<file path="src/rtl/int_divider.sv">
// Iterative radix-2 RV32M divider for the DIV execution pipe: one quotient bit per cycle,
// one operation in flight, and the result is held until writeback takes it.
module int_divider #(
    parameter int XLEN         = 32,
    parameter bit FAST_SPECIAL = 1'b1
) (
    input  logic              clk,
    input  logic              rst,
    input  logic              ix_div_valid_i,
    output logic              ix_div_ready_o,
    input  logic [2*XLEN+6:0] ix_div_i,
    output logic              div_wb_valid_o,
    input  logic              div_wb_ready_i,
    output logic [XLEN+4:0]   div_wb_o
);

    localparam int               CNT_W    = $clog2(XLEN);
    localparam logic [CNT_W-1:0] LAST_CNT = CNT_W'(XLEN - 1);
    localparam logic [XLEN-1:0]  INT_MIN  = {1'b1, {(XLEN-1){1'b0}}};

    typedef enum logic [1:0] {
        S_IDLE,
        S_CALC,
        S_FIXUP,
        S_DONE
    } state_t;

    state_t r_state;
    state_t w_state_next;

    // Issue payload: {rd, rs1, rs2, div_control}; div_control = {is_rem, is_unsigned}.
    logic [4:0]      w_rd;
    logic [XLEN-1:0] w_rs1;
    logic [XLEN-1:0] w_rs2;
    logic            w_is_unsigned;
    logic            w_is_rem;

    assign w_rd          = ix_div_i[2*XLEN+6 -: 5];
    assign w_rs1         = ix_div_i[2*XLEN+1 -: XLEN];
    assign w_rs2         = ix_div_i[XLEN+1 -: XLEN];
    assign w_is_unsigned = ix_div_i[0];
    assign w_is_rem      = ix_div_i[1];

    logic            w_neg1;
    logic            w_neg2;
    logic [XLEN-1:0] w_abs1;
    logic [XLEN-1:0] w_abs2;
    logic            w_div_zero;
    logic            w_overflow;
    logic            w_special;
    logic [XLEN-1:0] w_special_res;
    logic            w_accept;

    assign w_neg1     = ~w_is_unsigned & w_rs1[XLEN-1];
    assign w_neg2     = ~w_is_unsigned & w_rs2[XLEN-1];
    assign w_abs1     = w_neg1 ? -w_rs1 : w_rs1;
    assign w_abs2     = w_neg2 ? -w_rs2 : w_rs2;
    assign w_div_zero = (w_rs2 == '0);
    assign w_overflow = ~w_is_unsigned & (w_rs1 == INT_MIN) & (&w_rs2);
    assign w_special  = FAST_SPECIAL & (w_div_zero | w_overflow);
    assign w_accept   = ix_div_valid_i & ix_div_ready_o;

    // Overflow DIV returns INT_MIN, which is rs1 itself.
    always_comb begin
        w_special_res = '0;
        if (w_div_zero) begin
            w_special_res = w_is_rem ? w_rs1 : '1;
        end else begin
            w_special_res = w_is_rem ? '0 : w_rs1;
        end
    end

    logic [4:0]       r_rd;
    logic             r_is_rem;
    logic             r_neg_q;
    logic             r_neg_r;
    logic [XLEN-1:0]  r_dvd;
    logic [XLEN-1:0]  r_dvs;
    logic [XLEN-1:0]  r_rem;
    logic [CNT_W-1:0] r_count;
    logic [XLEN+4:0]  r_wb_data;

    // The shifted partial remainder needs XLEN+1 bits for the compare; the low XLEN bits of
    // the difference are exact because an accepted difference is always below the divisor.
    logic [XLEN:0]   w_rem_shift;
    logic            w_ge;
    logic [XLEN-1:0] w_diff;
    logic [XLEN-1:0] w_rem_next;
    logic [XLEN-1:0] w_result;

    assign w_rem_shift = {r_rem, r_dvd[XLEN-1]};
    assign w_ge        = (w_rem_shift >= {1'b0, r_dvs});
    assign w_diff      = w_rem_shift[XLEN-1:0] - r_dvs;
    assign w_rem_next  = w_ge ? w_diff : w_rem_shift[XLEN-1:0];
    assign w_result    = r_is_rem ? (r_neg_r ? -r_rem : r_rem)
                                  : (r_neg_q ? -r_dvd : r_dvd);

    // NOTE: sequential state uses non-blocking assignments so every register samples
    // pre-edge values regardless of process evaluation order.
    always_ff @(posedge clk) begin
        if (rst) begin
            r_state <= S_IDLE;
        end else begin
            r_state <= w_state_next;
        end
    end

    // NOTE: every signal driven here gets a default first, so no path can infer a latch.
    always_comb begin
        w_state_next   = r_state;
        ix_div_ready_o = 1'b0;
        div_wb_valid_o = 1'b0;
        case (r_state)
            S_IDLE: begin
                ix_div_ready_o = ~rst;
                if (w_accept) begin
                    w_state_next = w_special ? S_DONE : S_CALC;
                end
            end
            S_CALC: begin
                if (r_count == LAST_CNT) begin
                    w_state_next = S_FIXUP;
                end
            end
            S_FIXUP: begin
                w_state_next = S_DONE;
            end
            S_DONE: begin
                div_wb_valid_o = 1'b1;
                if (div_wb_ready_i) begin
                    w_state_next = S_IDLE;
                end
            end
            default: begin
                w_state_next = S_IDLE;
            end
        endcase
    end

    always_ff @(posedge clk) begin
        if (rst) begin
            r_rd      <= '0;
            r_is_rem  <= 1'b0;
            r_neg_q   <= 1'b0;
            r_neg_r   <= 1'b0;
            r_dvd     <= '0;
            r_dvs     <= '0;
            r_rem     <= '0;
            r_count   <= '0;
            r_wb_data <= '0;
        end else begin
            case (r_state)
                S_IDLE: begin
                    if (w_accept) begin
                        r_rd     <= w_rd;
                        r_is_rem <= w_is_rem;
                        // A zero divisor yields all-ones magnitude that must not be negated.
                        r_neg_q  <= (w_neg1 ^ w_neg2) & ~w_div_zero;
                        r_neg_r  <= w_neg1;
                        r_dvd    <= w_abs1;
                        r_dvs    <= w_abs2;
                        r_rem    <= '0;
                        r_count  <= '0;
                        if (w_special) begin
                            r_wb_data <= {w_rd, w_special_res};
                        end
                    end
                end
                S_CALC: begin
                    r_rem   <= w_rem_next;
                    r_dvd   <= {r_dvd[XLEN-2:0], w_ge};
                    r_count <= (r_count == LAST_CNT) ? '0 : r_count + 1'b1;
                end
                S_FIXUP: begin
                    r_wb_data <= {r_rd, w_result};
                end
                default: begin
                end
            endcase
        end
    end

    assign div_wb_o = r_wb_data;

    a_hold_under_backpressure: assert property (
        @(posedge clk) disable iff (rst)
        (div_wb_valid_o && !div_wb_ready_i) |=> (div_wb_valid_o && $stable(div_wb_o))
    );

    a_ready_valid_exclusive: assert property (
        @(posedge clk) !(ix_div_ready_o && div_wb_valid_o)
    );

endmodule

</file>
<file path="config.mk">
export PLATFORM = ihp-sg13g2
export DESIGN_NAME = int_divider
export DESIGN_NICKNAME = d
export VERILOG_FILES = /design/src/rtl/int_divider.sv
export SDC_FILE = /design/constraint.sdc
export NUM_CORES = 1
export LEC_CHECK = 0
export BUFFER_PORTS_ARGS = -buffer_cell sg13g2_buf_2
export CAP_MARGIN = 20
export CORE_UTILIZATION = 45
export DETAILED_ROUTE_END_ITERATION = 8
export MAX_ROUTING_LAYER = Metal4
export PLACE_DENSITY = 0.67
export SETUP_SLACK_MARGIN = 0.05
export SYNTH_ARGS = -nofsm -noshare
export SYNTH_HDL_FRONTEND = slang
export SYNTH_SLANG_ARGS = --single-unit
</file>
<file path="constraint.sdc">
create_clock -name clk -period 6.9 [get_ports clk]
set_clock_uncertainty 0.05 [all_clocks]
set_input_delay 0.69 -clock clk [delete_from_list [all_inputs] [get_ports clk]]
set_output_delay 0.69 -clock clk [all_outputs]
set_load 0.03 [all_outputs]
</file>
Yosys cells after proc, flatten, opt, wreduce, memory -nomap -nowiden
Cells that the tools add are included.

Logic and storage cells: 72. Bits in registers: 148. Output and inout port bits: 39.

Eq/ne operators: 9. $lt $le $gt $ge: 1. Add/subtract/negate cells: 6. Bitwise logic cells: 11. Reduce and logical (&&, ||, !) cells: 9. Multiplexer cells: 26.

Operators by type and width (count): 32-bit 2-to-1 mux (11); 32-bit negator (4); 32-bit one-hot mux with 2 select lines (2); 37-bit 2-to-1 mux (2); 37-bit one-hot mux with 2 select lines (1); 33-bit by 32-bit greater-or-equal comparator with 1-bit output (1); 32-bit equality test, second input constant (1); 32-bit zero test (1); 32-bit AND reduction (1); 32-bit subtractor (1); 5-bit 2-to-1 mux (2); 5-bit one-hot mux with 2 select lines (1); 2-bit 2-to-1 mux (4); 2-bit != test, second input constant (4); 2-bit one-hot mux with 4 select lines (1); 1-bit bitwise AND (6); 3-bit AND reduction (2); 5-bit by 1-bit adder with 5-bit output, second input constant (1); 5-bit equality test, second input constant (1); 2-bit equality test, second input constant (2); 2-bit AND reduction (2); 2-bit nonzero test (2); 1-bit inverter (3); 2-bit by 1-bit equality test with 1-bit output, second input constant (1); other kinds (4) (5).

Depth between registers and ports, before layout
Gate-level depths: netlist (run 1).

Depth in word-level cells: 7. Depth in mapped cells: 19. Gate-level depth less buffers: 12.

Worst setup path after synthesis (run 1)
No wires, ideal clock.

Path kind: input to register. Start point: input port ix_div_i[2]. End point: register r_wb_data[21], in the netlist div_wb_o[21]. Required time: 6.726 ns. Cell stages on the path: 18. Path buffers: 7. Setup slack: 4.032 ns. Arrival time: 2.695 ns. Path through: buf_4 or4_1 buf_4 nor4_2 nand4_1 nor4_2 nand4_1 buf_4 nor4_2 buf_2 nor3_2 or2_1 buf_4 or2_1 buf_8 buf_8 a221oi_1 nor2_1.

Longest elaborated chain between the ends: 5. Elaborated cells on any way between the ends: 10.

RTL lines: start: declaration (line 11) `input logic [2*XLEN+6:0] ix_div_i,`; 32-bit zero test or 32-bit AND reduction (tied branches) (line 58, 59); 32-bit 2-to-1 mux or 1-bit bitwise AND (tied branches) (line 66, 59); 37-bit 2-to-1 mux or 1-bit OR (tied branches) (line 164, 60); 37-bit 2-to-1 mux or 2-bit != test (tied branches); 37-bit one-hot mux with 2 select lines or 3-bit AND reduction (tied branches); end signal: assignment (line 165) `r_wb_data <= {w_rd, w_special_res};`; end signal: assignment (line 175) `r_wb_data <= {r_rd, w_result};`; end: declaration (line 81) `logic [XLEN+4:0] r_wb_data;`.

Several ways; a longest one is shown, not always the timed one. The select of a mux whose other input is x is not followed. A chain may end at the register's enable or synchronous reset.

Worst setup path after layout (run 1)
Start point: input port ix_div_i[2]. End point: register r_wb_data[17], in the netlist div_wb_o[17].

Same word-level chain as after synthesis.

==> results.py, run 1 <==
metrics = {
    "cells_and_area": {
        "multi_input_area_um2": 13100,
        "drive_gt1_frac": 0.0841,
        "fillers": 3061,
        "final_common_cell": "nand2_1",
        "final-seq-area_um2": 7250,
        "nNetsFinal": 2075,
        "area_growth_pct": 10.6,
        "diodes": 0,
        "layout_common_cells": "232 x nand2_1, 219 x o21ai_1, 156 x a21oi_1",
        "fin_util": 0.504,
    },
    "worst_setup_path": {
        "rr_startpoint": "r_rem[0]",
        "startpoint": "ix_div_i[2]",
        "timing.rr.end": "r_rem[3]",
        "cp-start-kind": "input pin",
        "cp_common_cell": "nor4_2",
        "critPathMaxFanout": 8,
        "reg2reg_slack_ps": 3660,
        "reg2reg_depth": 15,
        "worstPathArrival_ps": 3630,
        "required_ps": 7100,
        "crit_chain": "buf_2 > or4_1 > nor4_2 > nand4_1 > nor4_2 > nand4_1 > nor4_2 > nor3_2 > or2_1 > nor2_1 > buf_1 > buf_1 > o21ai_1 > a21oi_1 > nor2_1",
        "endpoint_kind": "flop",
        "crit_buf_inv": 3,
        "path_delay_family": "simple AND/OR/NAND/NOR gates",
        "critical-path-slowest-cell": "nor4_2",
        "crit_type": "in -> reg",
        "slowest_delay_ps": 480,
    },
    "global_routing": {
        "grtUsageTotal": 0.134,
        "grt_max_degree": 17,
        "grt_pass1_wl_um": 79100,
        "grt_overflow": 0,
        "antenna_found_initial": 0,
        "grt_pass1_vias": 12200,
    },
    "hold_path": {
        "worstHoldStart": "r_rd[1]",
        "holdPathEnd": "r_rd[1]",
        "whs_path_depth": 2,
        "holdCritPathClass": "reg -> reg",
    },
    "status": {
        "outcome": "complete, but fails checks",
        "violations": "fanout limit",
    },
    "sta": {
        "setup_viol": 0,
        "rsz0062_at_grt": "no",
        "finalCriticalPeriod_ps": 3430,
        "finalCritPeriodShare": 0.497,
        "fin_tns_setup_ps": 0,
        "final_hold_viol_count": 0,
        "whs_ps": 241,
        "slew_headroom": 0.807,
        "drv_fanout": 1,
        "tightestPinTransition_ps": 484,
        "slew_violations": 0,
        "fmax_ghz": 0.292,
    },
    "clock_tree": {
        "hold_buffers": 0,
        "cts.sinks": 148,
        "htreeDepth": 5,
        "cts_buffer_depth": 3,
        "cts_tree": "done",
        "clk_pin_slew_ps": 30,
        "cts_resized": 0,
        "postCtsSetupRepairBufs": 0,
        "cts_buffers": 49,
        "clock_latency_ps": 370,
        "clock_tree.root_cell": "buf_8",
    },
    "routing": {
        "first_pass_iters": 5,
        "drc": 0,
        "drt-initial-drc-count": 755,
        "detail_route.vias_per_cell": 6.07,
        "drt-total-wl_um": 49800,
        "wl_per_cell_um": 24.8,
        "vias": 12200,
        "ant_nets": 0,
    },
    "synthesis": {
        "yosysSeqAreaShare": 0.317,
        "synth_area_um2": 22900,
        "avgSynthCellArea_um2": 12.6,
        "synth_top_area_share": 0.317,
        "synth_area_leaders": "dfrbpq_1 32%, o21ai_1 8.7%, nand2_1 7.4%, xnor2_1 6.9%, buf_1 6.3%",
        "yosysTopAreaCell": "dfrbpq_1",
        "synth_cells": 1817,
        "synth_cell_types": 33,
        "yosys_warnings": 1,
        "synth-seq-cells": 148,
    },
    "die": {
        "num_rows": 59,
        "die_h_um": 261,
        "dieArea_um2": 67900,
        "io_pins": 114,
        "dieWidth_um": 261,
        "taps": 0,
        "start_util": 0.456,
        "coreArea_um2": 50200,
    },
    "pwr": {
        "vdd_ir_drop_max_uv": 2760,
        "p_per_area_nw_per_um2": 141,
        "leakagePower_nw": 1660,
    },
    "job": {
        "maxCapViolations": 0,
    },
    "placement": {
        "io_buffers": 113,
        "place_hpwl_um": 40200,
        "gp_congestion": 0.684,
    },
}
area by class of cell:
cell class                      instances  share of cell area
Multi-Input combinational cell       1351               0.519
Timing Repair Buffer                  245              0.0783
Tie cell                              148              0.0424
Clock buffer                           49              0.0594
Clock inverter                         12             0.00258
Inverter                               57              0.0122
Sequential cell                       148               0.286
metrics by stage:
stage          area, um2  worst slack [ps]  total power [mW]  cells
2_1_floorplan      24000              4030              2.35   1964
3_3_place_gp       23800              3320              2.52   1949
3_5_place_dp       23800              3220              2.55   1949
4_1_cts            25300              3610              3.57   2010
5_1_grt            25300              3300              3.77   2010
6_report           25300              3470              3.57   2010
cells in the mapped netlist:
library cell	instances
or4_1	13
tiehi	1
buf_4	11
a22oi_1	10
buf_2	41
or3_1	12
o21ai_1	219
nand4_1	28
nor3_2	1
and4_1	5
mux2_1	4
and3_1	4
nand3b_1	18
xor2_1	71
a21oi_1	156
xnor2_1	109
buf_1	200
and2_1	18
a21o_1	11
nor2_1	153
nor3_1	68
nor4_1	16
buf_16	1
nor4_2	6
nand2_1	232
dfrbpq_1	148
or2_1	20
buf_8	7
nand3_1	76
nand2b_1	45
nor2b_1	33
inv_1	57
a221oi_1	23
report_power, final:
group,switching (mW),total [mW],internal [mW]
combinational,0.697,1.18,0.486
clock,0.325,1.02,0.692
sequential,0.0874,1.37,1.28
total,1.11,3.57,2.46
worst max-delay path by stage:
| stage | cells past startpoint | endpoint | slack (ps) |
|---|---|---|---|
| after floorplan | 18 | div_wb_o[21] | 4030 |
| after global placement | 15 | div_wb_o[17] | 3320 |
| after detailed placement | 15 | div_wb_o[17] | 3220 |
| after CTS | 15 | div_wb_o[17] | 3610 |
| after global routing | 15 | div_wb_o[17] | 3300 |
| final | 15 | div_wb_o[17] | 3470 |
tightest hold or removal path, delay by kind of cell, from the launching register on:
kind,cells,cell delay [ps]
DFF,1,170
and+or+nand+nor,1,40
AOI/OAI and AO/OA,1,50
flip-flops by register name, summed over array words and instances, names as in the netlist, 2 cells and up:
name / cells
div_wb_o: 37
r_dvd: 32
r_rd: 5
r_rem: 32
r_dvs: 32
r_state: 2
r_count: 5
kinds of logic (layout without fill, tap and decap cells):
| family | count (synthesis) | in the layout | share of synthesized area |
|---|---|---|---|
| buffers and inverters | 317 | 363 | 0.109 |
| AO/OA/AOI/OAI | 419 | 419 | 0.174 |
| multiplexers | 4 | 4 | 0.00317 |
| other | 1 | 148 | 0.000317 |
| XOR/XNOR | 180 | 180 | 0.114 |
| flip-flops | 148 | 148 | 0.317 |
| AND/OR/NAND/NOR | 748 | 748 | 0.283 |
layer usage:
layer	global-route usage	part of all wire	wire, um
Metal2	0.251	0.54	26700
Metal3	0.144	0.42	20900
Metal4	0.00318	0.044	2210
Metal5	-	0	0
Power figures use the tool's default switching activity.
==> run 2: changes to the inputs <==
--- a/config.mk
+++ b/config.mk
@@ -10,7 +10,7 @@
 export CORE_UTILIZATION = 45
 export DETAILED_ROUTE_END_ITERATION = 8
 export MAX_ROUTING_LAYER = Metal4
-export PLACE_DENSITY = 0.67
+export PLACE_DENSITY = 0.7
 export SETUP_SLACK_MARGIN = 0.05
 export SYNTH_ARGS = -nofsm -noshare
 export SYNTH_HDL_FRONTEND = slang
==> constraint.sdc (replaced) <==
create_clock -name clk -period 2.8 [get_ports clk]
set_clock_uncertainty 0.05 [all_clocks]
set_input_delay 0.28 -clock clk [delete_from_list [all_inputs] [get_ports clk]]
set_output_delay 0.28 -clock clk [all_outputs]
set_load 0.03 [all_outputs]
==> run 2 against run 1 <==
Effect of this change: the run still ends with fanout limit unresolved; sequential share of layout area decreased by 0.42 points; cell count increased by 1.9%; routed wire length increased by 1.5%; critical endpoint is now r_rem[17].
==> results.py, run 2 (synthesis results as in run 1) <==
metrics = {
    "status": {
        "outcome": "complete, but fails checks",
        "violations": "fanout limit",
    },
    "routing": {
        "wl_metal3_um": 21300,
        "detail_route.vias_per_cell": 6.13,
        "drt-metal2-wl_um": 26700,
        "drc": 0,
        "vias": 12600,
        "wl_per_cell_um": 24.7,
        "first_pass_iters": 4,
        "ant_nets": 0,
        "drt-initial-drc-count": 746,
        "drt-total-wl_um": 50600,
        "wl_metal4_um": 2680,
    },
    "die": {
        "die_h_um": 261,
        "start_util": 0.456,
        "io_pins": 114,
        "dieWidth_um": 261,
        "coreArea_um2": 50200,
        "taps": 0,
        "num_rows": 59,
        "dieArea_um2": 67900,
    },
    "clock_tree": {
        "clock_latency_ps": 380,
        "htreeDepth": 5,
        "clock_tree.root_cell": "buf_8",
        "cts.sinks": 148,
        "clk_pin_slew_ps": 30,
        "cts_buffers": 49,
        "cts_tree": "done",
        "cts_buffer_depth": 3,
    },
    "global_routing": {
        "antenna_found_initial": 0,
        "use_metal4": 0.00254,
        "grtUsageTotal": 0.134,
        "grt_max_degree": 17,
        "grt_pass1_wl_um": 79100,
        "grt_pass1_vias": 12200,
        "grt_util_metal2": 0.253,
        "grt_overflow": 0,
        "grt_util_metal3": 0.145,
        "grt.busiest_layer": "Metal2",
    },
    "sta": {
        "fmax_ghz": 0.395,
        "finalCriticalPeriod_ps": 2530,
        "tightestPinTransition_ps": 455,
        "drv_fanout": 1,
        "slew_violations": 0,
        "finalCritPeriodShare": 0.905,
        "fin_tns_setup_ps": 0,
        "setup_viol": 0,
        "final_hold_viol_count": 0,
        "slew_headroom": 0.818,
        "rsz0062_at_grt": "no",
    },
    "cells_and_area": {
        "largest_register_ffs": 37,
        "fin_util": 0.512,
        "layout_common_cells": "232 x nand2_1, 219 x o21ai_1, 159 x buf_1",
        "fillers": 3035,
        "area_growth_pct": 12.3,
        "nNetsFinal": 2114,
        "final_common_cell": "nand2_1",
        "final_area_um2": 25700,
        "diodes": 0,
        "drive_gt1_frac": 0.0869,
        "finalNonFillerCells": 2049,
    },
    "worst_setup_path": {
        "reg2reg_slack_ps": 270,
        "critical-path-slowest-cell": "o21ai_1",
        "critPathMaxFanout": 8,
        "cp-start-kind": "flop",
        "startpoint": "r_rem[6]",
        "cp_common_cell": "o21ai_1",
        "timing.rr.end": "r_rem[17]",
        "slowest_delay_ps": 300,
        "worstPathArrival_ps": 2730,
        "crit_chain": "xnor2_1 > nand4_1 > a21oi_1 > a221oi_1 > o21ai_1 > a21oi_1 > o21ai_1 > a21oi_1 > o21ai_1 > nand4_1 > xnor2_1 > o21ai_1",
        "reg2reg_depth": 12,
        "crit_end": "r_rem[17]",
        "required_ps": 2990,
        "crit_type": "reg -> reg",
        "endpoint_kind": "flop",
        "rr_startpoint": "r_rem[6]",
    },
    "placement": {
        "dp.cells": 1979,
        "place_area_um2": 24000,
        "io_buffers": 113,
        "place_hpwl_um": 40800,
        "gp_congestion": 0.683,
    },
    "pwr": {
        "leakagePower_nw": 1640,
        "p_per_area_nw_per_um2": 350,
        "vdd_ir_drop_max_uv": 14000,
    },
    "hold_path": {
        "holdCritPathClass": "in -> reg",
    },
    "job": {
        "maxCapViolations": 0,
    },
}
## run 2: changes by cell type in the layout (fill, tap and decap cells not counted)
cell           delta
buf_8             +2
buf_2             +4
buf_1            +27
nor3_1            -1
buf_4             +2
dlygate4sd3_1     +4
nor3_2            +1
## run 2: routing by layer
metal | part of all wire | vias up
Metal5 | 0 | -
Metal2 | 0.53 | 5704
Metal3 | 0.42 | 418
Metal4 | 0.053 | 0
Metal1 | - | 6430
## run 2: where the power goes
| part | internal [mW] | switching, mW | total, mW |
|---|---|---|---|
| registers | 3.17 | 0.203 | 3.37 |
| clock network | 1.71 | 0.792 | 2.50 |
| logic | 1.34 | 1.78 | 3.12 |
| total | 6.21 | 2.78 | 8.99 |
## run 2: worst min path at each step
stage,cells past startpoint,endpoint,start
6_report,3,r_rd[1],ix_div_i[67]
5_1_grt,3,r_rd[1],ix_div_i[67]
4_1_cts,3,r_rd[4],ix_div_i[70]
3_5_place_dp,2,r_rd[2],r_rd[2]
3_3_place_gp,2,r_rd[2],r_rd[2]
2_1_floorplan,2,r_rem[9],r_rem[9]
## run 2: repair_timing
action / CTS / global route
endpoints found under the hold margin: 1 / 3
hold buffers: 1 / 3
setup buffers: 0 / 5
gates resized for setup: 0 / 1
setup endpoints to repair: 0 / 27
## run 2: critical path, delay by kind of cell, from the launching register on
family           cells  cell delay [ps]
AO/OA/AOI/OAI        8             1460
AND/OR/NAND/NOR      2              320
XOR/XNOR             2              290
flip-flops           1              280
## run 2: layout make-up
cell class | count | area, um2 | area share
clock buffers | 49 | 1500 | 0.0585
tie cells | 148 | 1070 | 0.0418
multi-input cells | 1351 | 13100 | 0.511
flip-flops and latches | 148 | 7250 | 0.282
repair buffers | 284 | 2360 | 0.0917
clock inverters | 12 | 65.3 | 0.00254
inverters | 57 | 310 | 0.0121
## run 2: metrics by stage
stage / setup WS [ps] / power (mW) / hold slack, ps
after global placement: 122 / 6.33 / 234
after global routing: 72.9 / 9.48 / 19.3
after CTS: 231 / 8.93 / 3.03
final: 267 / 8.99 / 48.1
after floorplan: 342 / 5.80 / 222
after detailed placement: 66.3 / 6.41 / 240
==> run 3: changes to the inputs <==
--- a/config.mk
+++ b/config.mk
@@ -8,6 +8,7 @@
 export BUFFER_PORTS_ARGS = -buffer_cell sg13g2_buf_2
 export CAP_MARGIN = 20
 export CORE_UTILIZATION = 45
+export CTS_BUF_LIST = sg13g2_buf_8
 export DETAILED_ROUTE_END_ITERATION = 8
 export MAX_ROUTING_LAYER = Metal4
 export PLACE_DENSITY = 0.7
==> run 3 against run 2 <==
Effect of this change: the run still ends with fanout limit unresolved; critical path depth did not move; cell count decreased by 0.20%; global-route usage hardly changed; combinational power about the same; via count is 0.19% lower; critical path type unchanged; sequential share of layout area rose by 0.46 points; first-iteration DRC count is 8.7% higher; core utilization is 0.82 points lower; clock power fell by 19%.
==> results.py, run 3 (synthesis results as in run 1) <==
metrics = {
    "cells_and_area": {
        "area_growth_pct": 10.4,
        "drive_gt1_frac": 0.0870,
        "final-seq-area_um2": 7250,
        "final_common_cell": "nand2_1",
        "nNetsFinal": 2110,
        "layout_common_cells": "232 x nand2_1, 219 x o21ai_1, 159 x buf_1",
        "diodes": 0,
        "largest_register_ffs": 37,
        "finalNonFillerCells": 2045,
        "multi_input_area_um2": 13100,
        "fillers": 3078,
    },
    "routing": {
        "wl_metal4_um": 2360,
        "first_pass_iters": 5,
        "wl_per_cell_um": 24.7,
        "ant_nets": 0,
        "drt-initial-drc-count": 811,
        "drc": 0,
        "vias": 12500,
        "drt-total-wl_um": 50500,
        "detail_route.vias_per_cell": 6.13,
        "wl_metal3_um": 21300,
        "drt-metal2-wl_um": 26900,
    },
    "die": {
        "taps": 0,
        "coreArea_um2": 50200,
        "start_util": 0.456,
        "die_h_um": 261,
        "dieArea_um2": 67900,
        "num_rows": 59,
        "io_pins": 114,
        "dieWidth_um": 261,
    },
    "sta": {
        "finalCritPeriodShare": 0.900,
        "drv_fanout": 1,
        "setup_viol": 0,
        "slew_violations": 0,
        "whs_ps": 84.0,
        "rsz0062_at_grt": "no",
        "fmax_ghz": 0.397,
        "slew_headroom": 0.827,
        "tightestPinTransition_ps": 433,
        "fin_tns_setup_ps": 0,
        "finalCriticalPeriod_ps": 2520,
        "final_hold_viol_count": 0,
    },
    "placement": {
        "place_hpwl_um": 40800,
        "dp.cells": 1979,
        "io_buffers": 113,
        "gp_congestion": 0.683,
    },
    "global_routing": {
        "grt_util_metal3": 0.145,
        "grt_pass1_wl_um": 79000,
        "grtUsageTotal": 0.134,
        "antenna_found_initial": 0,
        "grt_util_metal2": 0.252,
        "use_metal4": 0.00292,
        "grt_pass1_vias": 12200,
        "grt_overflow": 0,
        "grt_max_degree": 17,
        "grt.busiest_layer": "Metal2",
    },
    "worst_setup_path": {
        "crit_type": "reg -> reg",
        "endpoint_kind": "flop",
        "critPathMaxFanout": 8,
        "required_ps": 2930,
        "cp-start-kind": "flop",
        "worstPathArrival_ps": 2650,
    },
    "clock_tree": {
        "htreeDepth": 5,
        "cts.sinks": 148,
        "cts_buffers": 49,
        "cts_tree": "done",
        "clock_latency_ps": 310,
        "hold_buffers": 0,
        "cts_buffer_depth": 3,
        "clock_tree.root_cell": "buf_8",
        "clk_pin_slew_ps": 30,
    },
    "pwr": {
        "leakagePower_nw": 1650,
        "p_per_area_nw_per_um2": 337,
        "vdd_ir_drop_max_uv": 14000,
    },
    "job": {
        "maxCapViolations": 0,
    },
    "hold_path": {
        "holdCritPathClass": "in -> reg",
    },
    "status": {
        "violations": "fanout limit",
        "outcome": "complete, but fails checks",
    },
}
run 3: cell count changes in the layout (fill, tap and decap cells not counted), sizes merged:
cell / previous run / this run
dlygate4sd3: 4 / 0
run 3: worst paths after layout:
path                start         to  slack [ps]  cells past startpoint
max              r_rem[6]  r_rem[17]         280                     12
min          ix_div_i[68]    r_rd[2]          80                      3
max reg2reg      r_rem[6]  r_rem[17]         280                     12
min reg2reg       r_rd[2]    r_rd[2]         250                      2
run 3: critical path, stage by stage (launching register included):
cell	delay [ps]
dfrbpq_1	280
xnor2_1	170
nand4_1	170
a21oi_1	110
a221oi_1	130
o21ai_1	250
a21oi_1	260
o21ai_1	300
a21oi_1	190
o21ai_1	120
nand4_1	150
xnor2_1	120
o21ai_1	80
run 3: per-layer routing:
| layer | vias up | part of all wire |
|---|---|---|
| Metal5 | - | 0 |
| Metal4 | 0 | 0.047 |
| Metal3 | 373 | 0.42 |
| Metal2 | 5735 | 0.53 |
| Metal1 | 6420 | - |
run 3: final cells by class:
type	count	share of cell area
Clock inverter	12	0.00258
Clock buffer	49	0.0457
Inverter	57	0.0123
Timing Repair Buffer	280	0.0906
Multi-Input combinational cell	1351	0.520
Sequential cell	148	0.287
Tie cell	148	0.0425
run 3: power breakdown:
part | internal (mW) | total (mW) | switching, mW
combinational | 1.33 | 3.12 | 1.79
sequential | 3.17 | 3.37 | 0.203
clock | 1.29 | 2.02 | 0.729
run 3: repair_timing:
action                                  4_1_cts  5_1_grt
resized for setup                             0        1
setup buffers                                 0        5
endpoints found under the setup margin        0       22
run 3: stage by stage:
| step | instance area, um2 | total power, mW | worst slack, ps | util |
|---|---|---|---|---|
| 3_5_place_dp | 24000 | 6.41 | 66.3 | 0.479 |
| 3_3_place_gp | 24000 | 6.33 | 122 | 0.479 |
| 4_1_cts | 25200 | 8.44 | 226 | 0.503 |
| 6_report | 25300 | 8.51 | 281 | 0.504 |
| 5_1_grt | 25300 | 8.99 | 83.3 | 0.504 |
| 2_1_floorplan | 24000 | 5.80 | 342 | - |
